$ cat src/rtl/lu_entry_composer.sv
// Packs per-packet L2 and ARP/IPv4 parser results into one flow lookup key
// and offers it to the flow-table lookup stage over a req/ack handshake.
module lu_entry_composer #(
  parameter int unsigned C_AXIS_LEN_DATA_WIDTH = 16,
  parameter int unsigned C_AXIS_SPT_DATA_WIDTH = 8,
  parameter int unsigned C_L3_TIMEOUT          = 64,
  localparam int unsigned C_KEY_WIDTH          = C_AXIS_SPT_DATA_WIDTH + 206
) (
  input  logic                             asclk,
  input  logic                             aresetn,
  input  logic                             dl_start,
  input  logic                             dl_done,
  input  logic [C_AXIS_LEN_DATA_WIDTH-1:0] pkt_len,
  input  logic [C_AXIS_SPT_DATA_WIDTH-1:0] src_port,
  input  logic [47:0]                      dl_dst,
  input  logic [47:0]                      dl_src,
  input  logic [15:0]                      dl_ethtype,
  input  logic [15:0]                      dl_vlantag,
  input  logic                             arp_done,
  input  logic [7:0]                       arp_op,
  input  logic [31:0]                      arp_ip_src,
  input  logic [31:0]                      arp_ip_dst,
  input  logic                             ip_tp_done,
  input  logic [5:0]                       ip_tos,
  input  logic [7:0]                       ip_proto,
  input  logic [31:0]                      ip_src,
  input  logic [31:0]                      ip_dst,
  output logic                             compose_done,
  output logic [C_KEY_WIDTH-1:0]           lu_entry,
  output logic [C_AXIS_LEN_DATA_WIDTH-1:0] lu_pkt_len,
  output logic                             lu_req,
  input  logic                             lu_ack,
  output logic [31:0]                      compose_cnt,
  output logic [31:0]                      timeout_cnt,
  output logic [31:0]                      drop_cnt
);

  localparam int unsigned CNT_W = $clog2(C_L3_TIMEOUT + 1);
  localparam logic [15:0] ETH_IPV4 = 16'h0800;
  localparam logic [15:0] ETH_ARP  = 16'h0806;

  typedef enum logic [1:0] {S_IDLE, S_WAIT_L3, S_OUTPUT} state_t;

  state_t r_state, w_state_nxt;

  logic [C_AXIS_SPT_DATA_WIDTH-1:0] r_src_port;
  logic [C_AXIS_LEN_DATA_WIDTH-1:0] r_pkt_len;
  logic [47:0]      r_dl_dst, r_dl_src;
  logic [15:0]      r_ethtype, r_vlantag;
  logic [5:0]       r_tos;
  logic [7:0]       r_proto;
  logic [31:0]      r_l3_src, r_l3_dst;
  logic [CNT_W-1:0] r_wait_cnt, w_wait_cnt_nxt;
  logic             r_lu_req, r_compose_done;
  logic [31:0]      r_compose_cnt, r_timeout_cnt, r_drop_cnt;

  logic w_clear_all, w_latch_l2, w_zero_l3, w_latch_ip, w_latch_arp;
  logic w_drop, w_timeout, w_accept, w_wait_arp, w_exp_done, w_unexp_done;

  assign w_wait_arp   = (r_ethtype == ETH_ARP);
  assign w_exp_done   = w_wait_arp ? arp_done : ip_tp_done;
  assign w_unexp_done = w_wait_arp ? ip_tp_done : arp_done;

  always_ff @(posedge asclk or negedge aresetn) begin
    if (!aresetn) r_state <= S_IDLE;
    else          r_state <= w_state_nxt;
  end

  // Next state plus datapath control strobes.
  always_comb begin
    w_state_nxt    = r_state;
    w_wait_cnt_nxt = r_wait_cnt;
    w_clear_all    = 1'b0;
    w_latch_l2     = 1'b0;
    w_zero_l3      = 1'b0;
    w_latch_ip     = 1'b0;
    w_latch_arp    = 1'b0;
    w_drop         = 1'b0;
    w_timeout      = 1'b0;
    w_accept       = 1'b0;
    case (r_state)
      S_IDLE: begin
        w_clear_all = dl_start;
        if (dl_done) begin
          w_latch_l2 = 1'b1;
          w_zero_l3  = 1'b1;
          // Wait counter counts cycles since dl_done; the dl_done cycle is 0.
          w_wait_cnt_nxt = CNT_W'(1);
          if (dl_ethtype == ETH_IPV4) begin
            w_latch_ip  = ip_tp_done;
            w_state_nxt = ip_tp_done ? S_OUTPUT : S_WAIT_L3;
          end else if (dl_ethtype == ETH_ARP) begin
            w_latch_arp = arp_done;
            w_state_nxt = arp_done ? S_OUTPUT : S_WAIT_L3;
          end else begin
            w_state_nxt = S_OUTPUT;
          end
        end else begin
          w_drop = arp_done | ip_tp_done;
        end
      end
      S_WAIT_L3: begin
        w_wait_cnt_nxt = r_wait_cnt + CNT_W'(1);
        w_drop         = w_unexp_done | dl_done | dl_start;
        if (w_exp_done) begin
          w_latch_ip  = ~w_wait_arp;
          w_latch_arp = w_wait_arp;
          w_state_nxt = S_OUTPUT;
        end else if (r_wait_cnt == CNT_W'(C_L3_TIMEOUT - 1)) begin
          w_zero_l3   = 1'b1;
          w_timeout   = 1'b1;
          w_state_nxt = S_OUTPUT;
        end
      end
      S_OUTPUT: begin
        w_drop = dl_done | dl_start | arp_done | ip_tp_done;
        if (lu_ack) begin
          w_accept    = 1'b1;
          w_state_nxt = S_IDLE;
        end
      end
      default: w_state_nxt = S_IDLE;
    endcase
  end

  // Latched key fields; later assignments take priority within a cycle.
  always_ff @(posedge asclk or negedge aresetn) begin
    if (!aresetn) begin
      r_src_port <= '0;
      r_pkt_len  <= '0;
      r_dl_dst   <= '0;
      r_dl_src   <= '0;
      r_ethtype  <= '0;
      r_vlantag  <= '0;
      r_tos      <= '0;
      r_proto    <= '0;
      r_l3_src   <= '0;
      r_l3_dst   <= '0;
      r_wait_cnt <= '0;
    end else begin
      r_wait_cnt <= w_wait_cnt_nxt;
      if (w_clear_all) begin
        r_src_port <= '0;
        r_pkt_len  <= '0;
        r_dl_dst   <= '0;
        r_dl_src   <= '0;
        r_ethtype  <= '0;
        r_vlantag  <= '0;
      end
      if (w_clear_all || w_zero_l3) begin
        r_tos    <= '0;
        r_proto  <= '0;
        r_l3_src <= '0;
        r_l3_dst <= '0;
      end
      if (w_latch_l2) begin
        r_src_port <= src_port;
        r_pkt_len  <= pkt_len;
        r_dl_dst   <= dl_dst;
        r_dl_src   <= dl_src;
        r_ethtype  <= dl_ethtype;
        r_vlantag  <= dl_vlantag;
      end
      if (w_latch_ip) begin
        r_tos    <= ip_tos;
        r_proto  <= ip_proto;
        r_l3_src <= ip_src;
        r_l3_dst <= ip_dst;
      end
      if (w_latch_arp) begin
        r_tos    <= '0;
        r_proto  <= arp_op;
        r_l3_src <= arp_ip_src;
        r_l3_dst <= arp_ip_dst;
      end
    end
  end

  // Handshake outputs and statistics.
  always_ff @(posedge asclk or negedge aresetn) begin
    if (!aresetn) begin
      r_lu_req       <= 1'b0;
      r_compose_done <= 1'b0;
      r_compose_cnt  <= '0;
      r_timeout_cnt  <= '0;
      r_drop_cnt     <= '0;
    end else begin
      r_lu_req       <= (w_state_nxt == S_OUTPUT);
      r_compose_done <= w_accept;
      if (w_accept)  r_compose_cnt <= r_compose_cnt + 32'd1;
      if (w_timeout) r_timeout_cnt <= r_timeout_cnt + 32'd1;
      if (w_drop)    r_drop_cnt    <= r_drop_cnt + 32'd1;
    end
  end

  assign lu_entry     = {r_src_port, r_dl_src, r_dl_dst, r_vlantag, r_ethtype,
                         r_tos, r_proto, r_l3_src, r_l3_dst};
  assign lu_pkt_len   = r_pkt_len;
  assign lu_req       = r_lu_req;
  assign compose_done = r_compose_done;
  assign compose_cnt  = r_compose_cnt;
  assign timeout_cnt  = r_timeout_cnt;
  assign drop_cnt     = r_drop_cnt;

endmodule

$ cat config.mk
export PLATFORM = asap7
export DESIGN_NAME = lu_entry_composer
export DESIGN_NICKNAME = d
export VERILOG_FILES = /design/src/rtl/lu_entry_composer.sv
export SDC_FILE = /design/constraint.sdc
export NUM_CORES = 1
export LEC_CHECK = 0
export BUFFER_PORTS_ARGS = -buffer_cell BUFx2_ASAP7_75t_R
export CORE_MARGIN = 1.2
export CORE_UTILIZATION = 46
export CORNER = BC
export DETAILED_ROUTE_END_ITERATION = 10
export PLACE_DENSITY = 0.82
export SYNTH_ARGS = -nofsm -noshare
export SYNTH_HDL_FRONTEND = slang
export SYNTH_SLANG_ARGS = --single-unit
$ cat constraint.sdc
# times in ps, capacitances in fF
create_clock -name asclk -period 240 [get_ports asclk]
set_input_delay 12 -clock asclk [delete_from_list [all_inputs] [get_ports asclk]]
set_output_delay 12 -clock asclk [all_outputs]
set_load 3 [all_outputs]
==> results of run 1 <==
[layout make-up]
cell class / count / area share
Clock buffer: 28 / 0.01810
Sequential cell: 336 / 0.3371
Tie cell: 336 / 0.03890
Inverter: 342 / 0.03963
Multi-Input combinational cell: 617 / 0.1896
Clock inverter: 2 / 0.0004245
Tap cell: 160 / 0.01235
Timing Repair Buffer: 1825 / 0.3638
[routing by layer]
| metal | vias to the layer above | part of all wire |
|---|---|---|
| M1 | 8568 | - |
| M2 | 13620 | 0.21 |
| M3 | 4838 | 0.46 |
| M4 | 1023 | 0.22 |
| M5 | 45 | 0.10 |
| M6 | 10 | 0.0026 |
| M7 | - | 0.0021 |
[metrics by stage]
stage | utilization | hold WS (ps) | instances
2_1_floorplan | - | -4.904 | 1719
3_3_place_gp | 0.6106 | 26.83 | 2513
3_5_place_dp | 0.6106 | 27.06 | 2513
4_1_cts | 0.7094 | -35.90 | 3066
5_1_grt | 0.8017 | -1.722 | 3646
6_report | 0.8017 | 0.7489 | 3646
[power groups by stage]
stage	clock [mW]	combinational, mW	sequential (mW)
floorplan	0	0.852	1.94
global placement	0	1.45	1.92
detailed placement	0	1.47	1.93
CTS	1.51	1.81	1.89
global route	1.58	2.25	1.93
finish	1.55	2.23	1.93
[Yosys cell counts, types with 3 or more instances]
master | n | share of area
AND2x2 | 7 | 0.0028
INVx1 | 342 | 0.068
XNOR2x1 | 5 | 0.0040
OAI21x1 | 8 | 0.0042
AND3x1 | 11 | 0.0044
AO21x1 | 80 | 0.032
AND4x1 | 5 | 0.0023
OR5x1 | 21 | 0.011
AO32x1 | 154 | 0.082
BUFx2 | 86 | 0.028
NAND2x1 | 3 | 0.0012
XNOR2x2 | 84 | 0.061
OR4x1 | 60 | 0.028
NOR2x1 | 16 | 0.0064
OR2x2 | 8 | 0.0032
OA21x2 | 8 | 0.0037
OR3x1 | 53 | 0.021
DFFASRHQNx1 | 336 | 0.58
AO22x1 | 79 | 0.047
OAI22x1 | 4 | 0.0027
[critical path: cells and delay by family, from the launching register on]
family | cells | cell delay, ps
AND/OR/NAND/NOR | 5 | 137
flip-flops | 1 | 47
AO/OA/AOI/OAI | 1 | 15
buffers and inverters | 2 | 35
[worst max path at each step]
stage / from / end / depth (start not counted)
global route: r_ethtype[9] / drop_cnt[16] / 8
global placement: r_wait_cnt[2] / timeout_cnt[23] / 7
detailed placement: r_wait_cnt[3] / timeout_cnt[23] / 7
CTS: r_ethtype[5] / r_proto[3] / 8
finish: r_ethtype[9] / r_l3_src[6] / 8
floorplan: timeout_cnt[1] / timeout_cnt[26] / 8
[state kept, by name, summed over array words and instances, names as in the netlist, 6 cells and up]
signal / cells
r_tos: 6
r_ethtype: 16
r_src_port: 8
r_vlantag: 16
r_l3_src: 32
r_wait_cnt: 7
r_dl_dst: 48
lu_pkt_len: 16
r_proto: 8
compose_cnt: 32
timeout_cnt: 32
r_l3_dst: 32
r_dl_src: 48
drop_cnt: 32
[timing repair]
item,in CTS,in global routing
hold buffers,512,570
hold endpoints to repair,401,227
setup buffers,7,5
pin swaps,13,57
cloned,4,6
resized for setup,25,24
endpoints found under the setup margin,131,135
[kinds of logic (layout without fill, tap and decap cells)]
| logic type | Yosys count | in the layout | synth area share |
|---|---|---|---|
| AND/OR/NAND/NOR | 190 | 190 | 0.08396 |
| flip-flops | 336 | 336 | 0.5789 |
| XOR/XNOR | 89 | 89 | 0.06520 |
| other | 1 | 336 | 0.0001988 |
| AO/OA/AOI/OAI | 338 | 338 | 0.1742 |
| buffers and inverters | 430 | 2197 | 0.09754 |
==> metrics, run 1 <==
reg-to-reg startpoint=r_ethtype[9]; dpl hpwl=5084 um; vias in the first global route=20.38k; total power draw=5.708 mW; Die ar.=589.0 um2; Worst EP arrival=311 ps; Logic pwr share=0.390; FF-to-FF path depth=8; post-synthesis cell type count=31; I/O pins=637; Worst-Margin Slew=232.6 ps; GR Util All Layers=0.1623; R2R setup slack=-21 ps; most frequent cells in the layout=BUFx2, INVx1, DFFASRHQNx1, TIEHIx1, AO32x1; RSZ-0062 raised after global routing=yes; Reg clk slew, reported paths=17 ps; GRT Residual Overflow=0; Rows=80; final WL=11490 um; area of the multi-input gates=71.65 um2; Register Area=127.4 um2; Post-synth ARST share=1.000; CORE AREA=471.2 um2; Final Cell Area=377.8 um2; CTS Buf Count=18; overall die height=24.27 um; share of layout cells above drive strength 1=0.5671; # DRC=0; RR Endpoint=r_l3_src[6]; Clock Tree Buf Depth=3; net switching power=2.066 mW; Final GP Congestion=0.5993; Post-DP Area=287.7 um2; final setup vio count=137; Pint=3.641 mW; worst-skew pair later-pin latency=68 ps; crit path max-delay cell type=DFFASRHQNx1; Starting Density=0.4669; Power Density=15110 nW/um2; crit share post-route=1.088; global route hottest layer=M2; Nets=3785; clock skew=6.738 ps; number of buffers inserted by port buffering=636; die width=24.27 um; routed vias=28.10k; H-Tree Depth=1; filler cell count=1328; Max Clk Rate=3831 MHz; antenna-violating nets left=0; commonest non-fill, non-tap cell in the layout=BUFx2; Warnings, synthesis=1; CP Class=reg2reg; TritonCTS clock tree=done; max_cap viols=0; cell area after synthesis=220.0 um2; Leakage Power=190.5 nW; CP Cell Sequence=AND4x1 -> AND5x2 -> AND3x1 -> OR4x2 -> AND4x2 -> BUFx12f -> BUFx6f -> AO21x1; routing usage on M2=0.3262; M3 WL post-DR=5294 um; failing checks=setup timing; Tmin final=261.1 ps; first-pass GRT wire length=12080 um; CTS sink count=336; pre-CTS setup slack=-17.08 ps; M2 Wirelength=2414 um; top_reg_cell synth=DFFASRHQNx1; Pre-Repair DR Iteration Count=7; grt M3 use=0.3238; WL/cell=3.152 um; Iter 0 DRT Violations=935; Antenna diodes=0; Hold Vio Cnt, Final=0; syn_area_per_cell=0.1590 um2; sequential power share=0.339; cells after synthesis=1384; largest net degree at the start of global routing=87; slew margin rel.=0.2731; peak supply drop=10.22 mV; Critical Path Sink Type=flop; status=finished with violations; TNS Setup=-1813 ps; CP max FO=6; Synth Register Bits=336; Root Driver=BUFx8; M4 wire len=2537 um; HP Class=in2async; Clock Power Share=0.271; slowest stage delay, CP=47 ps; GRT M4 Usage=0.08687; Max Slew Vio Count=0; drt via density=7.708; startpoint types=flop; critical path required time=289 ps; post-synthesis sequential area ratio=0.5789; switching share of power=0.3620; area growth from synthesis to layout=71.70%; Final WS setup=-21.06 ps
Note: power is estimated with default switching activity, not from simulation.
==> inputs of run 2 (changes only) <==
--- a/config.mk
+++ b/config.mk
@@ -5,9 +5,10 @@
 export SDC_FILE = /design/constraint.sdc
 export NUM_CORES = 1
 export LEC_CHECK = 0
+export ABC_AREA = 1
 export BUFFER_PORTS_ARGS = -buffer_cell BUFx2_ASAP7_75t_R
 export CORE_MARGIN = 1.2
-export CORE_UTILIZATION = 46
+export CORE_UTILIZATION = 47
 export CORNER = BC
 export DETAILED_ROUTE_END_ITERATION = 10
 export PLACE_DENSITY = 0.82
==> constraint.sdc (replaced) <==
# times in ps, capacitances in fF
create_clock -name asclk -period 220 [get_ports asclk]
set_input_delay 11 -clock asclk [delete_from_list [all_inputs] [get_ports asclk]]
set_output_delay 11 -clock asclk [all_outputs]
set_load 3 [all_outputs]
==> metrics, run 2 <==
I/O pins=637 (unchanged); worst path bufs/invs=3 (was 2); Pre-Repair DR Iteration Count=5 (was 7); worst setup path startpoint=r_ethtype[1] (was r_ethtype[9]); critical path required time=273 ps (was 289 ps); Register Area=127.4 um2 (unchanged); CP max FO=9 (was 6); Starting Density=0.4764 (was 0.4669); area leader, netlist=DFFASRHQNx1 (unchanged); status=finished with violations (unchanged); share of layout cells above drive strength 1=0.5605 (was 0.5671); peak supply drop=9.282 mV (was 10.22 mV); Rows=84 (was 80); sequential power share=0.330 (was 0.339); post-synthesis sequential area ratio=0.5160 (was 0.5789); M2 Wirelength=2718 um (was 2414 um); CTS Buf Count=18 (unchanged); Critical Path Sink Type=flop (unchanged); Final WS setup=-30.63 ps (was -21.06 ps); startpoint types=flop (unchanged); crit path max-delay cell type=DFFASRHQNx1 (unchanged); worst-skew pair later-pin latency=70 ps (was 68 ps); Nets=4269 (was 3785); dpl hpwl=5522 um (was 5084 um); top-count cell post-synth=INVx1 (unchanged); top cell type's share of synthesized area=0.5160 (was 0.5789); Warnings, synthesis=1 (unchanged); Final GP Congestion=0.6253 (was 0.5993); RSZ-0062 raised after global routing=yes (unchanged); GR Util All Layers=0.1645 (was 0.1623); Clock Power Share=0.258 (was 0.271); most frequent CP cell=NOR2x2; Max Slew Vio Count=0 (unchanged); die width=25.32 um (was 24.27 um); failing checks=setup timing (unchanged); H-Tree Depth=1 (unchanged); M3 WL post-DR=6177 um (was 5294 um); Root Driver=BUFx8 (unchanged); crit share post-route=1.139 (was 1.088); Iter 0 DRT Violations=1225 (was 935); CORE AREA=518.1 um2 (was 471.2 um2); cell area after synthesis=246.8 um2 (was 220.0 um2); Leakage Power=226.2 nW (was 190.5 nW); HP Class=in2async (unchanged); slowest stage delay, CP=49 ps (was 47 ps); TritonCTS clock tree=done (unchanged); final setup vio count=143 (was 137); most frequent cells in the layout=BUFx2, INVx1, DFFASRHQNx1, TIEHIx1, AO32x1 (unchanged); cells after synthesis=1658 (was 1384); area of the multi-input gates=99.20 um2 (was 71.65 um2); # DRC=0 (unchanged); Antenna diodes=0 (unchanged); overall die height=25.32 um (was 24.27 um); Hold Vio Cnt, Final=0 (unchanged); first-pass GRT wire length=13450 um (was 12080 um); CTS sink count=336 (unchanged); TNS Setup=-3235 ps (was -1813 ps); area growth from synthesis to layout=72.24% (was 71.70%); commonest non-fill, non-tap cell in the layout=BUFx2 (unchanged); antenna-violating nets left=0 (unchanged); slew margin rel.=0.2285 (was 0.2731); clock skew=9.463 ps (was 6.738 ps); Die ar.=640.9 um2 (was 589.0 um2); Reg clk slew, reported paths=21 ps (was 17 ps); Clock Tree Buf Depth=3 (unchanged); GRT Residual Overflow=0 (unchanged); Tmin final=250.6 ps (was 261.1 ps); Synth area leaders=DFFASRHQNx1, AO32x1, INVx1, OAI21x1, NOR2x1 (was DFFASRHQNx1, AO32x1, INVx1, XNOR2x2, AO22x1); top flop regs=r_dl_dst (48), r_dl_src (48) (unchanged); filler cell count=1418 (was 1328); Synth Register Bits=336 (unchanged); post-synthesis cell type count=30 (was 31); final WL=13180 um (was 11490 um); CP Class=reg2reg (unchanged); reg-to-reg startpoint=r_ethtype[1] (was r_ethtype[9]); Post-synth ARST share=1.000 (unchanged); M4 wire len=2667 um (was 2537 um); Worst path top cell family by delay=simple AND/OR/NAND/NOR gates (unchanged); switching share of power=0.3866 (was 0.3620); Max Clk Rate=3990 MHz (was 3831 MHz); max_cap viols=0 (unchanged); synth cell count leaders=INVx1, DFFASRHQNx1, AO32x1 (unchanged); vias in the first global route=23.13k (was 20.38k); Worst EP arrival=304 ps (was 311 ps); top_reg_cell synth=DFFASRHQNx1 (unchanged); Worst-Margin Slew=246.9 ps (was 232.6 ps); CP Cell Sequence=INVx2 -> NAND2x1 -> NOR2x1 -> NAND2x1 -> NOR2x2 -> NOR2x2 -> NOR2x2 -> AOI21x1 -> NAND2x2 -> BUFx6f -> BUFx6f -> OAI21x1 (was AND4x1 -> AND5x2 -> AND3x1 -> OR4x2 -> AND4x2 -> BUFx12f -> BUFx6f -> AO21x1); largest net degree at the start of global routing=153 (was 87); routed vias=31.61k (was 28.10k); syn_area_per_cell=0.1489 um2 (was 0.1590 um2); net switching power=2.685 mW (was 2.066 mW); Logic pwr share=0.412 (was 0.390); Pint=4.259 mW (was 3.641 mW); total power draw=6.944 mW (was 5.708 mW); R2R setup slack=-31 ps (was -21 ps); Power Density=16330 nW/um2 (was 15110 nW/um2); WL/cell=3.184 um (was 3.152 um); drt via density=7.639 (was 7.708); number of buffers inserted by port buffering=636 (unchanged)
-- run 2: cell types whose count changed after synthesis, sizes merged, moves of 26 or more --
cell / change
AO22: -79
XNOR2: -88
AND2: +27
OR4: -54
NAND2: +122
NOR2: +130
INV: +26
XOR2: +75
OAI21: +104
OR3: -52
AO21: -54
AOI22: +71
AND3: +42
-- run 2: final cells by class --
type | instances | share of cell area
well taps | 168 | 0.01152
flip-flops and latches | 336 | 0.2996
multi-input cells | 869 | 0.2333
repair buffers | 2031 | 0.3641
clock inverters | 3 | 0.001749
clock buffers | 27 | 0.01667
tie cells | 336 | 0.03457
inverters | 368 | 0.03844
-- run 2: timing repair --
item	in CTS	in global routing
endpoints found under the setup margin	135	279
cloned	1	4
setup buffers	23	19
hold buffers	575	675
gates resized for setup	35	45
endpoints found under the hold margin	531	230
pin swaps	8	22
-- run 2: layer usage --
| layer | track usage | share of wire | vias to the layer above |
|---|---|---|---|
| M1 | - | - | 9690 |
| M2 | 0.3325 | 0.21 | 15150 |
| M3 | 0.3391 | 0.47 | 5465 |
| M4 | 0.07786 | 0.20 | 1273 |
| M5 | 0.05616 | 0.12 | 27 |
| M6 | 0.005135 | 0.0013 | 6 |
| M7 | 0 | 0 | - |
-- run 2: final timing paths --
check | end | cells past startpoint
max in group asynchronous | r_dl_src[38] | 6
worst min register to register | r_l3_dst[26] | 1
worst max-delay path | r_l3_src[21] | 12
worst min-delay path | r_l3_src[28] | 5
min in group asclk | r_l3_src[11] | 7
worst max register to register | r_l3_src[21] | 12
-- run 2: through the flow --
| stage | utilization | worst slack [ps] | cell area, um2 | instances | hold slack, ps |
|---|---|---|---|---|---|
| floorplan | - | -7.288 | 262.2 | 1993 | -5.904 |
| global placement | 0.6137 | -6.946 | 317.9 | 2816 | 15.93 |
| detailed placement | 0.6137 | -11.03 | 317.9 | 2816 | 16.63 |
| CTS | 0.7176 | -16.11 | 371.7 | 3445 | -46.01 |
| global route | 0.8206 | -36.84 | 425.1 | 4138 | 1.510 |
| finish | 0.8206 | -30.63 | 425.1 | 4138 | 2.352 |
-- run 2: logic make-up after synthesis --
logic type,after synthesis,share of synthesized area
AOI/OAI and AO/OA,390,0.1897
xor gates and xnor gates,76,0.04938
buffers and inverters,452,0.09168
DFF,336,0.5160
other,1,0.0001772
and+or+nand+nor,403,0.1530
-- run 2: power groups by stage --
stage / Clock [mW] / Combinational, mW / Sequential, mW
2_1_floorplan: 0 / 1.32 / 2.26
3_3_place_gp: 0 / 2.02 / 2.28
3_5_place_dp: 0 / 2.04 / 2.29
4_1_cts: 1.73 / 2.34 / 2.25
5_1_grt: 1.81 / 2.90 / 2.30
6_report: 1.79 / 2.86 / 2.29
-- run 2: worst register-to-register path, stage delays in order (launching register included) --
cell and delay, ps:
DFFASRHQNx1 49, INVx2 10, NAND2x1 12, NOR2x1 13
NAND2x1 19, NOR2x2 16, NOR2x2 16, NOR2x2 15
AOI21x1 15, NAND2x2 13, BUFx6f 20, BUFx6f 22
OAI21x1 16
==> inputs of run 3 (changes only) <==
--- a/config.mk
+++ b/config.mk
@@ -12,6 +12,7 @@
 export CORNER = BC
 export DETAILED_ROUTE_END_ITERATION = 10
 export PLACE_DENSITY = 0.82
+export SKIP_LAST_GASP = 1
 export SYNTH_ARGS = -nofsm -noshare
 export SYNTH_HDL_FRONTEND = slang
 export SYNTH_SLANG_ARGS = --single-unit
==> metrics, run 3 (synthesis results as in run 2) <==
status=finished with violations (unchanged); failing checks=hold timing, setup timing (was setup timing); Register Area=127.4 um2 (unchanged); Reg clk slew, reported paths=21 ps (about the same); WL/cell=3.188 um (was 3.184 um); antenna-violating nets left=0 (unchanged); Power Density=16360 nW/um2 (was 16330 nW/um2); slowest stage delay, CP=46 ps (was 49 ps); reg-to-reg startpoint=r_ethtype[11] (was r_ethtype[1]); worst hold start=dl_start; switching share of power=0.3862 (was 0.3866); Hold Vio Cnt, Final=1 (was 0); final worst hold slack=-3.134 ps (was 2.352 ps); R2R setup slack=-35 ps (was -31 ps); Clock Tree Buf Depth=3 (unchanged); die width=25.32 um (unchanged); final setup vio count=143 (unchanged); area of the multi-input gates=98.49 um2 (was 99.20 um2); worst-skew pair later-pin latency=70 ps (about the same); Tmin final=254.6 ps (was 250.6 ps); M3 WL post-DR=6140 um (was 6177 um); Pint=4.248 mW (was 4.259 mW); CP max FO=18 (was 9); Rows=84 (unchanged); RSZ-0062 raised after global routing=yes (unchanged); Max Clk Rate=3928 MHz (was 3990 MHz); top flop regs=r_dl_dst (48), r_dl_src (48) (unchanged); sequential power share=0.331 (was 0.330); Root Driver=BUFx8 (unchanged); GRT Residual Overflow=0 (unchanged); RR Endpoint=r_l3_src[18] (was r_l3_src[21]); overall die height=25.32 um (unchanged); crit path max-delay cell type=DFFASRHQNx1 (unchanged); I/O pins=637 (unchanged); Clock Power Share=0.258 (about the same); share of layout cells above drive strength 1=0.5557 (was 0.5605); crit share post-route=1.157 (was 1.139); commonest non-fill, non-tap cell in the layout=BUFx2 (unchanged); critical path required time=270 ps (was 273 ps); routed vias=31.40k (was 31.61k); hold path depth=4; Max Slew Vio Count=0 (unchanged); max_cap viols=0 (unchanged); Logic pwr share=0.411 (was 0.412); number of buffers inserted by port buffering=636 (unchanged); net switching power=2.673 mW (was 2.685 mW); slew margin rel.=0.3809 (was 0.2285); Final WS setup=-34.58 ps (was -30.63 ps); startpoint types=flop (unchanged); CTS sink count=336 (unchanged); Nets=4247 (was 4269); CP Class=reg2reg (unchanged); M2 Wirelength=2701 um (was 2718 um); most frequent CP cell=NAND2x1 (was NOR2x2); drt via density=7.628 (was 7.639); vias in the first global route=23.03k (was 23.13k); H-Tree Depth=1 (unchanged); Pre-Repair DR Iteration Count=5 (unchanged); filler cell count=1476 (was 1418); Die ar.=640.9 um2 (unchanged); TritonCTS clock tree=done (unchanged); dpl hpwl=5522 um (unchanged); Worst EP arrival=305 ps (was 304 ps); # DRC=0 (unchanged); Critical Path Sink Type=flop (unchanged); CP Cell Sequence=INVx2 -> NAND2x1 -> NOR2x1 -> NAND2x1 -> NOR2x2 -> NOR2x2 -> NAND2x1 -> NAND2x2 -> NOR2x1 -> NAND2x2 -> BUFx6f -> BUFx12f -> OAI21x1 (was INVx2 -> NAND2x1 -> NOR2x1 -> NAND2x1 -> NOR2x2 -> NOR2x2 -> NOR2x2 -> AOI21x1 -> NAND2x2 -> BUFx6f -> BUFx6f -> OAI21x1); Leakage Power=224.8 nW (was 226.2 nW); area growth from synthesis to layout=71.35% (was 72.24%); final WL=13120 um (was 13180 um); Antenna diodes=0 (unchanged); Worst-Margin Slew=198.1 ps (was 246.9 ps); Final GP Congestion=0.6253 (unchanged); TNS Setup=-3136 ps (was -3235 ps); Worst path top cell family by delay=simple AND/OR/NAND/NOR gates (unchanged); first-pass GRT wire length=13360 um (was 13450 um); HP Class=in2reg (was in2async); peak supply drop=8.863 mV (was 9.282 mV); Starting Density=0.4764 (unchanged); FF-to-FF path depth=13 (was 12); most frequent cells in the layout=BUFx2, INVx1, DFFASRHQNx1, TIEHIx1, AO32x1 (unchanged); clock skew=8.809 ps (was 9.463 ps); CTS Buf Count=18 (unchanged); worst path bufs/invs=3 (unchanged); CORE AREA=518.1 um2 (unchanged); M4 wire len=2646 um (was 2667 um); GR Util All Layers=0.1635 (was 0.1645); Iter 0 DRT Violations=1100 (was 1225); largest net degree at the start of global routing=153 (unchanged); hold endpoint=r_dl_dst[12]
run 3: cell count changes in the layout (fill, tap and decap cells not counted), sizes merged:
| cell | change |
|---|---|
| BUF | -22 |
run 3: repair_timing:
action / CTS / global route
pin swaps: 8 / 10
setup buffers: 23 / 13
setup endpoints to repair: 135 / 225
gates cloned: 1 / 4
resized for setup: 35 / 34
hold buffers: 576 / 656
endpoints found under the hold margin: 531 / 228
run 3: worst register-to-register path, stage by stage, from the launching register on:
cell and delay, ps:
DFFASRHQNx1 46, INVx2 11, NAND2x1 11, NOR2x1 14, NAND2x1 15, NOR2x2 15
NOR2x2 14, NAND2x1 15, NAND2x2 11, NOR2x1 13, NAND2x2 12, BUFx6f 20
BUFx12f 18, OAI21x1 19
run 3: how the worst max path moves through the flow:
stage / start / to / slack [ps] / cells past startpoint
after floorplan: r_wait_cnt[0] / r_l3_src[23] / -7 / 11
after CTS: r_ethtype[1] / r_l3_dst[21] / -16 / 12
after global placement: r_ethtype[12] / timeout_cnt[20] / -7 / 10
after global routing: r_ethtype[11] / r_l3_src[28] / -39 / 13
after detailed placement: r_state[0] / drop_cnt[2] / -11 / 10
final: r_ethtype[11] / r_l3_src[18] / -35 / 13
run 3: layer usage:
| layer | track usage | share of wire | vias to the layer above |
|---|---|---|---|
| M1 | - | - | 9647 |
| M2 | 0.3245 | 0.21 | 15090 |
| M3 | 0.3379 | 0.47 | 5274 |
| M4 | 0.08205 | 0.20 | 1283 |
| M5 | 0.05703 | 0.11 | 60 |
| M6 | 0.004263 | 0.0037 | 46 |
| M7 | 0 | 0.0080 | - |
run 3: power groups by stage:
stage / Combinational [mW] / Sequential [mW] / Clock (mW)
6_report: 2.84 / 2.29 / 1.79
3_5_place_dp: 2.04 / 2.29 / 0
4_1_cts: 2.34 / 2.25 / 1.73
5_1_grt: 2.89 / 2.30 / 1.81
3_3_place_gp: 2.02 / 2.28 / 0
2_1_floorplan: 1.32 / 2.26 / 0
run 3: stage by stage:
stage	util	worst slack (ps)	total power, mW	instance area (um2)	cells
after global placement	0.6137	-6.946	4.298	317.9	2816
after global routing	0.8164	-39.34	6.989	422.9	4116
final	0.8164	-34.58	6.921	422.9	4116
after detailed placement	0.6137	-11.03	4.325	317.9	2816
after floorplan	-	-7.288	3.584	262.2	1993
after CTS	0.7177	-16.11	6.315	371.8	3446
run 3: area by class of cell:
| class | count | area share |
|---|---|---|
| Tap cell | 168 | 0.01158 |
| Tie cell | 336 | 0.03475 |
| Clock inverter | 3 | 0.001758 |
| Clock buffer | 27 | 0.01675 |
| Sequential cell | 336 | 0.3012 |
| Timing Repair Buffer | 2009 | 0.3625 |
| Multi-Input combinational cell | 869 | 0.2329 |
| Inverter | 368 | 0.03868 |
